### src/rtl/game_state_ctrl.sv
// game_state_ctrl: game-flow sequencer for the plane game.
// It runs the IDLE/PLAY/HIT/OVER flow, counts frames from the HDMI
// field sync into a four-digit BCD score, tracks lives and drives the
// freeze and blink controls used by the sprite logic.
// Optional feature: define GAME_HISCORE_EN to keep a best-score register
// that updates on entry to OVER. Without it, hiscore is tied to zero.
module game_state_ctrl #(
  parameter int unsigned LIVES_INIT    = 3,
  parameter int unsigned SCORE_FRAMES  = 60,
  parameter int unsigned INVULN_FRAMES = 120
) (
  input  logic        clk,
  input  logic        Rst,
  input  logic        RGB_VSync,
  input  logic        CRASH,
  input  logic        key1,
  input  logic        key2,
  output logic [1:0]  game_state,
  output logic        freeze,
  output logic        blink,
  output logic [15:0] score,
  output logic [1:0]  lives,
  output logic [15:0] hiscore
);

  // state     | meaning
  // ST_IDLE   | attract screen, motion frozen, waiting for a key press
  // ST_PLAY   | game running, score ticking, a crash costs one life
  // ST_HIT    | invulnerable after a crash, sprite blinks, score ticking
  // ST_OVER   | no lives left, score and lives frozen, press returns to IDLE
  typedef enum logic [1:0] {
    ST_IDLE = 2'b00,
    ST_PLAY = 2'b01,
    ST_HIT  = 2'b10,
    ST_OVER = 2'b11
  } state_t;

  localparam logic [1:0] LIVES_LD   = 2'(LIVES_INIT);
  localparam logic [7:0] SCORE_LAST = 8'(SCORE_FRAMES - 1);
  localparam logic [7:0] INV_LAST   = 8'(INVULN_FRAMES - 1);

  state_t      state;
  state_t      state_nxt;
  logic [7:0]  frame_cnt;
  logic [7:0]  frame_cnt_nxt;
  logic [7:0]  inv_cnt;
  logic [7:0]  inv_cnt_nxt;
  logic [15:0] score_nxt;
  logic [1:0]  lives_nxt;

  logic        vs_meta;
  logic        vs_sync;
  logic        vs_prev;
  logic        frame_tick;

  logic        key_any;
  logic        key_prev;
  logic        key_armed;
  logic        press;

  // Four-digit BCD increment with per-digit carry; 9999 is a ceiling.
  function automatic logic [15:0] bcd_inc(input logic [15:0] val);
    logic [15:0] res;
    logic        carry;
    res   = val;
    carry = 1'b1;
    if (val != 16'h9999) begin
      for (int i = 0; i < 4; i++) begin
        if (carry) begin
          if (res[i*4 +: 4] == 4'd9) begin
            res[i*4 +: 4] = 4'd0;
          end else begin
            res[i*4 +: 4] = res[i*4 +: 4] + 4'd1;
            carry         = 1'b0;
          end
        end
      end
    end
    return res;
  endfunction

  // Field sync crosses into clk through two flops; a third flop gives the
  // previous level so the rising edge becomes a registered one-cycle tick.
  always_ff @(posedge clk or negedge Rst) begin
    if (!Rst) begin
      vs_meta    <= 1'b0;
      vs_sync    <= 1'b0;
      vs_prev    <= 1'b0;
      frame_tick <= 1'b0;
    end else begin
      vs_meta    <= RGB_VSync;
      vs_sync    <= vs_meta;
      vs_prev    <= vs_sync;
      frame_tick <= vs_sync & ~vs_prev;
    end
  end

  assign key_any = key1 | key2;
  // A press needs the keys to have been seen released since reset, so a
  // button held through reset release cannot start a game on its own.
  assign press   = key_any & ~key_prev & key_armed;

  // Key edge detector: previous level plus the released-since-reset flag.
  always_ff @(posedge clk or negedge Rst) begin
    if (!Rst) begin
      key_prev  <= 1'b0;
      key_armed <= 1'b0;
    end else begin
      key_prev <= key_any;
      if (!key_any) begin
        key_armed <= 1'b1;
      end
    end
  end

  // Next-state, counter and score logic for the game flow.
  always_comb begin
    state_nxt     = state;
    frame_cnt_nxt = frame_cnt;
    inv_cnt_nxt   = inv_cnt;
    score_nxt     = score;
    lives_nxt     = lives;
    case (state)
      ST_IDLE: begin
        if (press) begin
          state_nxt     = ST_PLAY;
          score_nxt     = 16'h0000;
          lives_nxt     = LIVES_LD;
          frame_cnt_nxt = 8'd0;
        end
      end
      ST_PLAY, ST_HIT: begin
        if (frame_tick) begin
          if (frame_cnt == SCORE_LAST) begin
            frame_cnt_nxt = 8'd0;
            score_nxt     = bcd_inc(score);
          end else begin
            frame_cnt_nxt = frame_cnt + 8'd1;
          end
        end
        if (state == ST_PLAY) begin
          if (CRASH) begin
            lives_nxt = lives - 2'd1;
            if (lives == 2'd1) begin
              state_nxt = ST_OVER;
            end else begin
              state_nxt   = ST_HIT;
              inv_cnt_nxt = 8'd0;
            end
          end
        end else if (frame_tick) begin
          if (inv_cnt == INV_LAST) begin
            state_nxt   = ST_PLAY;
            inv_cnt_nxt = 8'd0;
          end else begin
            inv_cnt_nxt = inv_cnt + 8'd1;
          end
        end
      end
      ST_OVER: begin
        if (press) begin
          state_nxt = ST_IDLE;
        end
      end
      default: begin
        state_nxt = ST_IDLE;
      end
    endcase
  end

  // State, counters and registered outputs; freeze and blink are derived
  // from the next state so they line up with game_state.
  always_ff @(posedge clk or negedge Rst) begin
    if (!Rst) begin
      state     <= ST_IDLE;
      frame_cnt <= 8'd0;
      inv_cnt   <= 8'd0;
      score     <= 16'h0000;
      lives     <= LIVES_LD;
      freeze    <= 1'b1;
      blink     <= 1'b0;
    end else begin
      state     <= state_nxt;
      frame_cnt <= frame_cnt_nxt;
      inv_cnt   <= inv_cnt_nxt;
      score     <= score_nxt;
      lives     <= lives_nxt;
      freeze    <= (state_nxt == ST_IDLE) || (state_nxt == ST_OVER);
      blink     <= (state_nxt == ST_HIT) && inv_cnt_nxt[3];
    end
  end

  assign game_state = state;

`ifdef GAME_HISCORE_EN
  // Best score captured on entry to OVER; packed BCD orders like binary,
  // so a plain unsigned compare is a correct BCD compare.
  always_ff @(posedge clk or negedge Rst) begin
    if (!Rst) begin
      hiscore <= 16'h0000;
    end else if ((state_nxt == ST_OVER) && (state != ST_OVER) &&
                 (score_nxt > hiscore)) begin
      hiscore <= score_nxt;
    end
  end
`else
  assign hiscore = 16'h0000;
`endif

endmodule
### config.mk
export PLATFORM = asap7
export DESIGN_NAME = game_state_ctrl
export DESIGN_NICKNAME = d
export VERILOG_FILES = /design/src/rtl/game_state_ctrl.sv
export SDC_FILE = /design/constraint.sdc
export NUM_CORES = 1
export LEC_CHECK = 0
export BUFFER_PORTS_ARGS = -buffer_cell BUFx2_ASAP7_75t_R
export CAP_MARGIN = 20
export CORE_MARGIN = 1
export CORE_UTILIZATION = 41
export CORNER = WC
export CTS_CLUSTER_DIAMETER = 5
export DETAILED_ROUTE_END_ITERATION = 7
export REMOVE_ABC_BUFFERS = 1
export SYNTH_ARGS = -nofsm -noshare
export SYNTH_HDL_FRONTEND = slang
export SYNTH_SLANG_ARGS = --single-unit
### constraint.sdc
# times in ps, capacitances in fF
create_clock -name clk -period 1400 [get_ports clk]
set_input_delay 70 -clock clk [delete_from_list [all_inputs] [get_ports clk]]
set_output_delay 70 -clock clk [all_outputs]
set_load 2 [all_outputs]
# After elaboration in Yosys (flattened, before gate mapping)
# Cells that the tools add are included.
[totals]
reg_bits = 44
input_bits = 6
[op_classes]
bitwise_logic = 6
muxes = 51
addsub = 7
n_reduce_logical = 14
eq_ne = 24
[op_table]
columns = ["cell", "count"]
rows = [
  ["$mux 16", 4],
  ["$mux 8", 8],
  ["$mux 4", 8],
  ["$pmux 16 s2", 1],
  ["$ne 2x2->1 const B", 11],
  ["$mux 1", 18],
  ["$mux 2", 9],
  ["$reduce_and 6->1", 3],
  ["$add 4x1->4 const B", 4],
  ["$add 8x1->8 const B", 2],
  ["$eq 4x4->1 const B", 4],
  ["$ne 16x16->1 const B", 1],
  ["$pmux 8 s2", 1],
  ["$eq 2x2->1 const B", 4],
  ["$eq 8x6->1 const B", 1],
  ["$eq 8x7->1 const B", 1],
  ["$reduce_and 4->1", 2],
  ["$pmux 2 s3", 1],
  ["$reduce_and 5->1", 1],
  ["$eq 2x1->1 const B", 2],
  ["$logic_not 2->1", 2],
  ["$pmux 2 s2", 1],
  ["$reduce_bool 2->1", 2],
  ["$and 1x1->1", 3],
  ["other kinds (7)", 8],
]

# Longest topological paths before layout
# Gate-level depths: netlist (run 1).
[depth]
ltp_word = 21
mapped_depth = 8
mapped_depth_nobuf = 6

# Least setup slack after synthesis (run 1)
# No wires, ideal clock.
[synth_timing]
path_kind = "flip-flop to flip-flop"
from = "register state[1], in the netlist game_state[1]"
to = "register score[9]"
path_stages_with_launch = 7
path_slack_ps = 927.4
arrival_time_ps = 432.4
required_ps = 1359.8
path_cell_list = "DFFASRHQNx1 -> INVx4 -> OR5x1 -> AO22x2 -> BUFx6f -> OR5x1 -> OAI21x1"
[synth_between]
elab_chain_len = 4
elab_cells_between_ends = 12
cone_classes = "7 x eq/ne; 1 x mux; 4 x reduce/logical"
[synth_rtl]
columns = ["item", "line_no", "source"]
rows = [
  ["from (decl)", "42", "state_t state;"],
  ["from (signal assigned)", "183", "state <= state_nxt;"],
  ["$eq 2x1->1 / $eq 2x2->1 (equally long branches)", "123", "case (state)"],
  ["$reduce_or 2->1", "123", ""],
  ["$ne 2x2->1 (no line) / $reduce_bool 2->1 (equally long branches)", "n/a", ""],
  ["$reduce_and 6->1 (no line)", "n/a", ""],
  ["to (signal assigned)", "186", "score <= score_nxt;"],
  ["to (decl)", "21", "output logic [15:0] score,"],
]
# Several ways; a longest one is shown, not always the timed one.
# A chain may end at the register's enable or synchronous reset.

# Worst setup path after layout (run 1)
[layout_timing]
from = "register state[1], in the netlist game_state[1]"
to = "register score[12]"
# The elaborated chain is that of the path after synthesis.

==> results.sh, run 1 <==
export IMPL_yosysWarnings=1
export IMPL_insertion_delay_ps=86
export IMPL_hold_path_class="primary input to flop"
export IMPL_grt_pass1_vias=2473
export IMPL_gp_congestion=0.537
export IMPL_drtIter0Drc=48
export IMPL_fp_dieW_um=11.7
export IMPL_synth_area_leaders="DFFASRHQNx1 43%, OR3x1 5.4%, OAI21x1 4.5%, INVx1 4.4%, BUFx2 3.6%"
export IMPL_hold_path_depth=3
export IMPL_fin_tns_setup_ps=0
export IMPL_cts_sinks=44
export IMPL_synth_common_cells="44 x DFFASRHQNx1, 39 x INVx1, 24 x OR3x1"
export IMPL_path_class="flop to flop"
export IMPL_rrSetupSlack_ps=842
export IMPL_ir_drop_mv=0.577
export IMPL_area_growth_pct=14.2
export IMPL_cp_max_fo=25
export IMPL_yosysMostFrequentCell="DFFASRHQNx1"
export IMPL_power_density_nw_per_um2=2560
export IMPL_num_rows=35
export IMPL_fin_util_pct=48.5
export IMPL_ant_nets=0
export IMPL_path_clk_slew_ps=70
export IMPL_drive_gt1_share_pct=25.0
export IMPL_drtPass1Iterations=2
export IMPL_synth_top_area_share_pct=43.0
export IMPL_cts_resized_gates=0
export IMPL_synth_top_cell_by_area="DFFASRHQNx1"
export IMPL_leakagePower_uw=0.424
export IMPL_r2r_end="score[12]$_DFFE_PN0P_"
export IMPL_grt_util_m3_pct=11.8
export IMPL_numCtsBuffers=5
export IMPL_p_int_uw=61.3
export IMPL_setup_slack_ps=842
export IMPL_top_usage_layer="M2"
export IMPL_crit_required_ps=1453
export IMPL_finalClockSkew_ps=10.4
export IMPL_arrival_ps=611
export IMPL_dieArea_um2=137
export IMPL_combinationalPowerShare_pct=48.2
export IMPL_yosys_most_used_dff="DFFASRHQNx1"
export IMPL_hpwlAfterDp_um=516
export IMPL_final_cell_area_um2=44.3
export IMPL_cts_tree="done"
export IMPL_wl_per_cell_um=1.63
export IMPL_rsz0062_at_grt="no"
export IMPL_async_flop_share_pct=100
export IMPL_holdPathEnd="key_prev$_DFF_PN0_"
export IMPL_m4_usage_pct=2.12
export IMPL_viasPerCell=6.54
export IMPL_r2r_start="game_state[1]$_DFF_PN0_"
export IMPL_max_slew_margin_rel_pct=46.6
export IMPL_m3RoutedLength_um=326
export IMPL_grt_pass1_wl_um=1100
export IMPL_postCtsSetupBuffers=0
export IMPL_fin_nets=357
export IMPL_portBuffers=27
export IMPL_p_sw_uw=51.6
export IMPL_netlist_area_um2=38.8
export IMPL_synth_cell_type_count=37
export IMPL_core_area_um2=91.3
export IMPL_vias=2761
export IMPL_hp_start="key2"
export IMPL_postSynthCellCount=279
export IMPL_ff2ff_path_depth=5
export IMPL_h_tree_depth=2
export IMPL_dp_slack_ps=854
export IMPL_fin_crit_ps=558
export IMPL_clockRootBuffer="BUFx2"
export IMPL_final_max_slew_viol_count=0
export IMPL_start_util_pct=42.4
export IMPL_tightest_slew_ps=171
export IMPL_ios=44
export IMPL_die_h_um=11.7
export IMPL_cp_start_kind="flop"
export IMPL_timing_fmax_ghz=1.79
export IMPL_maxCapViolCount=0
export IMPL_synth_seq_cells=44
export IMPL_m4_length_um=53
export IMPL_drc=0
export IMPL_wl_m2_um=278
export IMPL_grt_max_degree=26
export IMPL_outcome="finished clean"
export IMPL_grt_ovfl_total=0
export IMPL_seqPwrFrac_pct=39.3
export IMPL_synth_seq_area_share_pct=43.0
export IMPL_antenna_cells=0
export IMPL_use_m2_pct=14.0
export IMPL_setup_viol=0
export IMPL_fin_crit_sh_pct=39.9
export IMPL_dpl_cell_area_um2=43.4
export IMPL_drt_wl_total_um=686
export IMPL_hold_viol=0
export IMPL_clockPowerShare_pct=12.5
export IMPL_avgSynthCellArea_um2=0.139
export IMPL_track_usage_pct=6.08
export IMPL_clockBufferDepth=2
export IMPL_critPathCaptureType="flop"
export IMPL_swShare_pct=45.6
## power by group through the flow
stage               Sequential (uW)  Clock, uW  Combinational, uW
global route                   45.4       15.3               57.5
CTS                            44.5       14.6               54.8
detailed placement             45.1          0               54.6
global placement               45.2          0               54.4
finish                         44.5       14.2               54.6
floorplan                      43.7          0               43.0
## area by class of cell
type / count / area [um^2]
Clock buffer: 5 / 0.365
Clock inverter: 3 / 0.277
Fill cell: 503 / 47.1
Inverter: 41 / 1.85
Multi-Input combinational cell: 168 / 18.2
Sequential cell: 44 / 16.7
Tap cell: 70 / 2.04
Tie cell: 60 / 2.62
Timing Repair Buffer: 31 / 2.26
## what timing repair did
action	in CTS	in global routing
endpoints found under the setup margin	0	0
endpoints found under the hold margin	18	0
hold buffers	3	0
## how the worst max path moves through the flow
stage	end	depth (start not counted)	startpoint	slack (ps)
2_1_floorplan	score[12]$_DFFE_PN0P_	5	game_state[1]$_DFF_PN0_	893
3_3_place_gp	score[12]$_DFFE_PN0P_	5	game_state[1]$_DFF_PN0_	858
3_5_place_dp	score[12]$_DFFE_PN0P_	5	game_state[1]$_DFF_PN0_	854
4_1_cts	score[12]$_DFFE_PN0P_	5	game_state[1]$_DFF_PN0_	840
5_1_grt	score[9]$_DFFE_PN0P_	5	game_state[1]$_DFF_PN0_	818
6_report	score[12]$_DFFE_PN0P_	5	game_state[1]$_DFF_PN0_	842
## critical path, stage by stage, from the launching register on
cell         delay (ps)
DFFASRHQNx1         146
XOR2x2              116
NAND2x1              56
AO22x2              100
OR5x1                88
OAI21x1              15
## flip-flops by register name, summed over array words and instances, names as in the netlist
signal and cells:
score 16, frame_cnt 8, inv_cnt 8, game_state 2, lives 2, blink 1, frame_tick 1, freeze 1
key_armed 1, key_prev 1, vs_meta 1, vs_prev 1, vs_sync 1
## cells by family after synthesis
group,count (synthesis),share of synthesized area [%]
buffers and inverters,65,9.85
AND/OR/NAND/NOR,99,24.1
XOR/XNOR,9,3.72
AO/OA/AOI/OAI,60,19.1
flip-flops,44,43.0
other,2,0.226
## placed cells by master (no fill, tap or decap), types with 3 or more instances in the layout
master / n
AND2x2: 9
AOI21x1: 4
OR4x1: 12
TIELOx1: 16
XNOR2x2: 6
BUFx2: 36
AO31x2: 3
AO22x2: 3
INVx4: 3
OR2x2: 8
XOR2x2: 3
DFFASRHQNx1: 44
OAI21x1: 15
NAND2x1: 5
OR3x1: 24
AOI211x1: 4
OR5x1: 7
AND4x1: 9
NOR2x1: 8
INVx1: 39
OA21x2: 10
AND3x1: 14
TIEHIx1: 44
AO21x1: 12
## per-stage QoR
| step | power, uW | instances | hold slack [ps] |
|---|---|---|---|
| after CTS | 114 | 422 | 3.82 |
| after global routing | 118 | 422 | 0.906 |
| after global placement | 99.6 | 411 | 68.7 |
| after detailed placement | 99.7 | 411 | 70.3 |
| after floorplan | 86.6 | 313 | 27.2 |
| final | 113 | 422 | 7.61 |
## per-layer routing
layer | share of wire, % | vias to the layer above
M1 | - | 1039
M2 | 41 | 1552
M3 | 48 | 138
M4 | 7.7 | 32
M5 | 4.1 | 0
M6 | 0 | 0
M7 | 0 | -
No activity file was read; power rests on OpenSTA's default activity.
==> inputs of run 2 (changes only) <==
==> constraint.sdc (replaced) <==
# times in ps, capacitances in fF
create_clock -name clk -period 555 [get_ports clk]
set_input_delay 27.75 -clock clk [delete_from_list [all_inputs] [get_ports clk]]
set_output_delay 27.75 -clock clk [all_outputs]
set_load 2 [all_outputs]
==> results.sh, run 2 (synthesis gave the netlist of run 1 again) <==
export IMPL_outcome="finished clean"
export IMPL_n_fill_cell=500
export IMPL_startpoint="frame_cnt[1]$_DFFE_PN0P_"
export IMPL_critPathCaptureType="flop"
export IMPL_final_cell_mix="48 x BUFx2, 44 x DFFASRHQNx1, 44 x TIEHIx1"
export IMPL_core_area_um2=91.3
export IMPL_cts_resized_gates=0
export IMPL_vias=2846
export IMPL_max_slew_margin_rel_pct=52.1
export IMPL_drtIter0Drc=89
export IMPL_grt_pass1_vias=2606
export IMPL_maxCapViolCount=0
export IMPL_path_class="flop to flop"
export IMPL_cp_max_fo=25
export IMPL_setup_viol=0
export IMPL_drtPass1Iterations=2
export IMPL_path_cells="OR4x1, OR4x1, AO22x2, OR5x1, OAI21x1"
export IMPL_r2r_start="frame_cnt[1]$_DFFE_PN0P_"
export IMPL_ant_nets=0
export IMPL_grt_max_degree=26
export IMPL_drt_wl_total_um=714
export IMPL_start_util_pct=42.4
export IMPL_fp_dieW_um=11.7
export IMPL_arrival_ps=549
export IMPL_area_growth_pct=16.6
export IMPL_gp_congestion=0.547
export IMPL_clockBufferDepth=2
export IMPL_wl_per_cell_um=1.64
export IMPL_ios=44
export IMPL_critical_path_max_stage_delay_ps=129
export IMPL_drive_gt1_share_pct=27.7
export IMPL_num_rows=35
export IMPL_mostFrequentLayoutCell="BUFx2"
export IMPL_top_regs="score (16), frame_cnt (8), inv_cnt (8)"
export IMPL_path_clk_slew_ps=63
export IMPL_timing_fmax_ghz=2.01
export IMPL_cts_sinks=44
export IMPL_ir_drop_mv=1.66
export IMPL_clockRootBuffer="BUFx2"
export IMPL_numCtsBuffers=5
export IMPL_fin_tns_setup_ps=0
export IMPL_drc=0
export IMPL_antenna_cells=0
export IMPL_slowest_stage="DFFASRHQNx1"
export IMPL_largest_register="score"
export IMPL_portBuffers=27
export IMPL_hold_path_class="primary input to flop"
export IMPL_cts_tree="done"
export IMPL_insertion_delay_ps=84
export IMPL_tightest_slew_ps=153
export IMPL_hpwlAfterDp_um=525
export IMPL_path_depth=5
export IMPL_crit_path_frequent_cell="OR4x1"
export IMPL_die_h_um=11.7
export IMPL_track_usage_pct=6.35
export IMPL_leakagePower_uw=0.437
export IMPL_rsz0062_at_grt="no"
export IMPL_final_max_slew_viol_count=0
export IMPL_path_buf_inv=0
export IMPL_postCtsSetupBuffers=0
export IMPL_finalClockSkew_ps=9.28
export IMPL_grt_ovfl_total=0
export IMPL_ctsHoldBuffers=10
export IMPL_critPathCapture="score[13]$_DFFE_PN0P_"
export IMPL_viasPerCell=6.54
export IMPL_h_tree_depth=2
export IMPL_power_density_nw_per_um2=6390
export IMPL_fin_nets=370
export IMPL_grt_pass1_wl_um=1170
export IMPL_largest_register_ffs=16
export IMPL_r2r_end="score[13]$_DFFE_PN0P_"
export IMPL_critPathTopFamily="simple AND/OR/NAND/NOR gates"
export IMPL_fin_crit_ps=498
export IMPL_instances_no_fill=435
export IMPL_cp_start_kind="flop"
export IMPL_crit_required_ps=606
export IMPL_hold_viol=0
export IMPL_fin_crit_sh_pct=89.7
export IMPL_ff2ff_path_depth=5
export IMPL_placed_cells=417
export IMPL_dieArea_um2=137
export IMPL_rrSetupSlack_ps=57
## run 2: report_power, final
group / internal [uW] / total, uW / switching, uW
clock network: 9.25 / 33.7 / 24.5
logic: 64.1 / 146 / 81.5
registers: 84.4 / 109 / 24.8
## run 2: cell type report
type | count | area (um^2) | share of cell area, %
Multi-Input combinational cell | 168 | 18.2 | 40.2
Tap cell | 70 | 2.04 | 4.51
Sequential cell | 44 | 16.7 | 36.9
Clock buffer | 5 | 0.365 | 0.806
Clock inverter | 3 | 0.219 | 0.484
Tie cell | 60 | 2.62 | 5.80
Timing Repair Buffer | 44 | 3.25 | 7.19
Inverter | 41 | 1.85 | 4.10
## run 2: layer usage
layer	vias to the layer above	GRT usage [%]	routed length, um
M6	0	0	0
M1	1065	-	-
M3	138	12.6	348
M2	1610	14.5	285
M4	33	2.09	52
M7	-	0	0
M5	0	1.86	27
## run 2: worst min path at each step
stage	depth (start not counted)	slack, ps	from	endpoint
floorplan	0	-15	Rst	freeze$_DFF_PN1_
global placement	1	35	RGB_VSync	vs_meta$_DFF_PN0_
detailed placement	1	35	RGB_VSync	vs_meta$_DFF_PN0_
CTS	5	2	key1	key_armed$_DFFE_PN0N_
global route	5	1	key1	key_armed$_DFFE_PN0N_
finish	5	4	key1	key_armed$_DFFE_PN0N_
## run 2: metrics by stage
stage                     utilization [%]  setup WS, ps  total power (uW)  hold slack [ps]  area [um^2]
after CTS                            49.5          55.9               290             1.54         45.2
after global routing                 49.5          40.0               302             1.30         45.2
after detailed placement             48.1          69.3               256             35.0         43.9
final                                49.5          57.0               289             3.94         45.2
after floorplan                         -          48.5               218            -15.1         39.3
after global placement               48.1          75.3               255             34.8         43.9
## run 2: worst reg2reg max path, stage by stage (launching register included)
cell and delay [ps]:
DFFASRHQNx1 129, OR4x1 71, OR4x1 66, AO22x2 95, OR5x1 90, OAI21x1 16
==> inputs of run 3 (changes only) <==
--- a/config.mk
+++ b/config.mk
@@ -8,10 +8,11 @@
 export BUFFER_PORTS_ARGS = -buffer_cell BUFx2_ASAP7_75t_R
 export CAP_MARGIN = 20
 export CORE_MARGIN = 1
-export CORE_UTILIZATION = 41
+export CORE_UTILIZATION = 58
 export CORNER = WC
 export CTS_CLUSTER_DIAMETER = 5
 export DETAILED_ROUTE_END_ITERATION = 7
+export PLACE_DENSITY = 0.82
 export REMOVE_ABC_BUFFERS = 1
 export SYNTH_ARGS = -nofsm -noshare
 export SYNTH_HDL_FRONTEND = slang
==> results.sh, run 3 (synthesis gave the netlist of run 1 again) <==
export IMPL_grt_pass1_vias=2632
export IMPL_dieArea_um2=104
export IMPL_timing_fmax_ghz=2.02
export IMPL_vias=2772
export IMPL_start_util_pct=61.1
export IMPL_maxCapViolCount=0
export IMPL_largest_register="score"
export IMPL_path_class="flop to flop"
export IMPL_ant_nets=0
export IMPL_final_cell_mix="49 x BUFx2, 44 x DFFASRHQNx1, 44 x TIEHIx1"
export IMPL_grt_max_degree=27
export IMPL_drc=0
export IMPL_crit_required_ps=604
export IMPL_antenna_cells=0
export IMPL_fin_tns_setup_ps=0
export IMPL_cts_resized_gates=0
export IMPL_ir_drop_mv=1.94
export IMPL_final_max_slew_viol_count=0
export IMPL_largest_register_ffs=16
export IMPL_postCtsSetupBuffers=0
export IMPL_hold_viol=0
export IMPL_fin_nets=369
export IMPL_cp_max_fo=25
export IMPL_fin_crit_sh_pct=89.1
export IMPL_numCtsBuffers=5
export IMPL_cp_start_kind="flop"
export IMPL_tightest_slew_ps=178
export IMPL_viasPerCell=6.57
export IMPL_gp_congestion=0.545
export IMPL_path_clk_slew_ps=64
export IMPL_core_area_um2=63.4
export IMPL_leakagePower_uw=0.437
export IMPL_fp_dieW_um=10.2
export IMPL_setup_viol=0
export IMPL_power_density_nw_per_um2=6500
export IMPL_rsz0062_at_grt="no"
export IMPL_grt_pass1_wl_um=1160
export IMPL_fin_crit_ps=494
export IMPL_portBuffers=27
export IMPL_drive_gt1_share_pct=27.5
export IMPL_drt_wl_total_um=698
export IMPL_num_rows=29
export IMPL_die_h_um=10.2
export IMPL_ios=44
export IMPL_hpwlAfterDp_um=529
export IMPL_max_slew_margin_rel_pct=44.5
export IMPL_clockRootBuffer="BUFx2"
export IMPL_h_tree_depth=2
export IMPL_ctsHoldBuffers=10
export IMPL_clockBufferDepth=2
export IMPL_outcome="finished clean"
export IMPL_arrival_ps=543
export IMPL_drtPass1Iterations=3
export IMPL_cts_sinks=44
export IMPL_area_growth_pct=15.7
export IMPL_top_regs="score (16), frame_cnt (8), inv_cnt (8)"
export IMPL_track_usage_pct=8.85
export IMPL_fin_util_pct=70.7
export IMPL_critPathCaptureType="flop"
export IMPL_insertion_delay_ps=84
export IMPL_hold_path_class="primary input to asynchronous set/reset pin"
export IMPL_wl_per_cell_um=1.65
export IMPL_drtIter0Drc=40
export IMPL_mostFrequentLayoutCell="BUFx2"
export IMPL_grt_ovfl_total=0
export IMPL_finalClockSkew_ps=10.1
export IMPL_cts_tree="done"
[run 3: cell types whose count changed in the layout (fill, tap and decap cells not counted)]
cell / previous run / this run
INVx3: 3 / 0
INVx4: 1 / 2
BUFx2: 48 / 49
BUFx8: 0 / 1
BUFx5: 1 / 0
[run 3: routing by layer]
layer  GRT usage [%]  wire (um)
M2              19.4        246
M3              18.1        358
M4              3.06         68
M5              2.69         25
M6                 0          0
M7                 0          0
[run 3: metrics by stage]
stage | hold WS (ps) | power [uW] | cells | area (um^2) | setup slack, ps
after floorplan | -15.1 | 218 | 313 | 39.3 | 48.5
final | 10.5 | 292 | 422 | 44.9 | 60.6
after global placement | 34.7 | 253 | 404 | 43.4 | 79.4
after CTS | 10.4 | 292 | 422 | 44.9 | 60.7
after global routing | 5.24 | 304 | 422 | 44.9 | 43.8
after detailed placement | 34.8 | 255 | 404 | 43.4 | 70.5
[run 3: final cells by class]
class / instances / area [um^2]
multi-input cells: 168 / 18.2
flip-flops and latches: 44 / 16.7
clock buffers: 7 / 0.612
inverters: 41 / 1.85
tie cells: 60 / 2.62
well taps: 58 / 1.69
repair buffers: 43 / 3.13
fillers: 359 / 18.6
clock inverters: 1 / 0.0875
[run 3: path summary, 6_finish.rpt]
kind	from	endpoint	slack [ps]	depth (start not counted)
min reg2reg	vs_meta$_DFF_PN0_	vs_sync$_DFF_PN0_	68	1
min in group clk	key1	key_armed$_DFFE_PN0N_	13	5
max reg2reg	frame_cnt[1]$_DFFE_PN0P_	score[9]$_DFFE_PN0P_	61	5
max	frame_cnt[1]$_DFFE_PN0P_	score[9]$_DFFE_PN0P_	61	5
max in group asynchronous	Rst	score[14]$_DFFE_PN0P_	399	4
min	Rst	inv_cnt[4]$_DFFE_PN0P_	10	3
[run 3: where the power goes]
part	internal, uW	total, uW	switching (uW)
sequential	84.4	111	26.2
combinational	63.5	144	80.2
clock	14.1	37.2	23.1
total	162	292	129
[run 3: worst max-delay path: stages, from the launching register on]
cell         delay [ps]
DFFASRHQNx1         129
OR4x1                70
OR4x1                64
AO22x2               92
OR5x1                87
OAI21x1              15
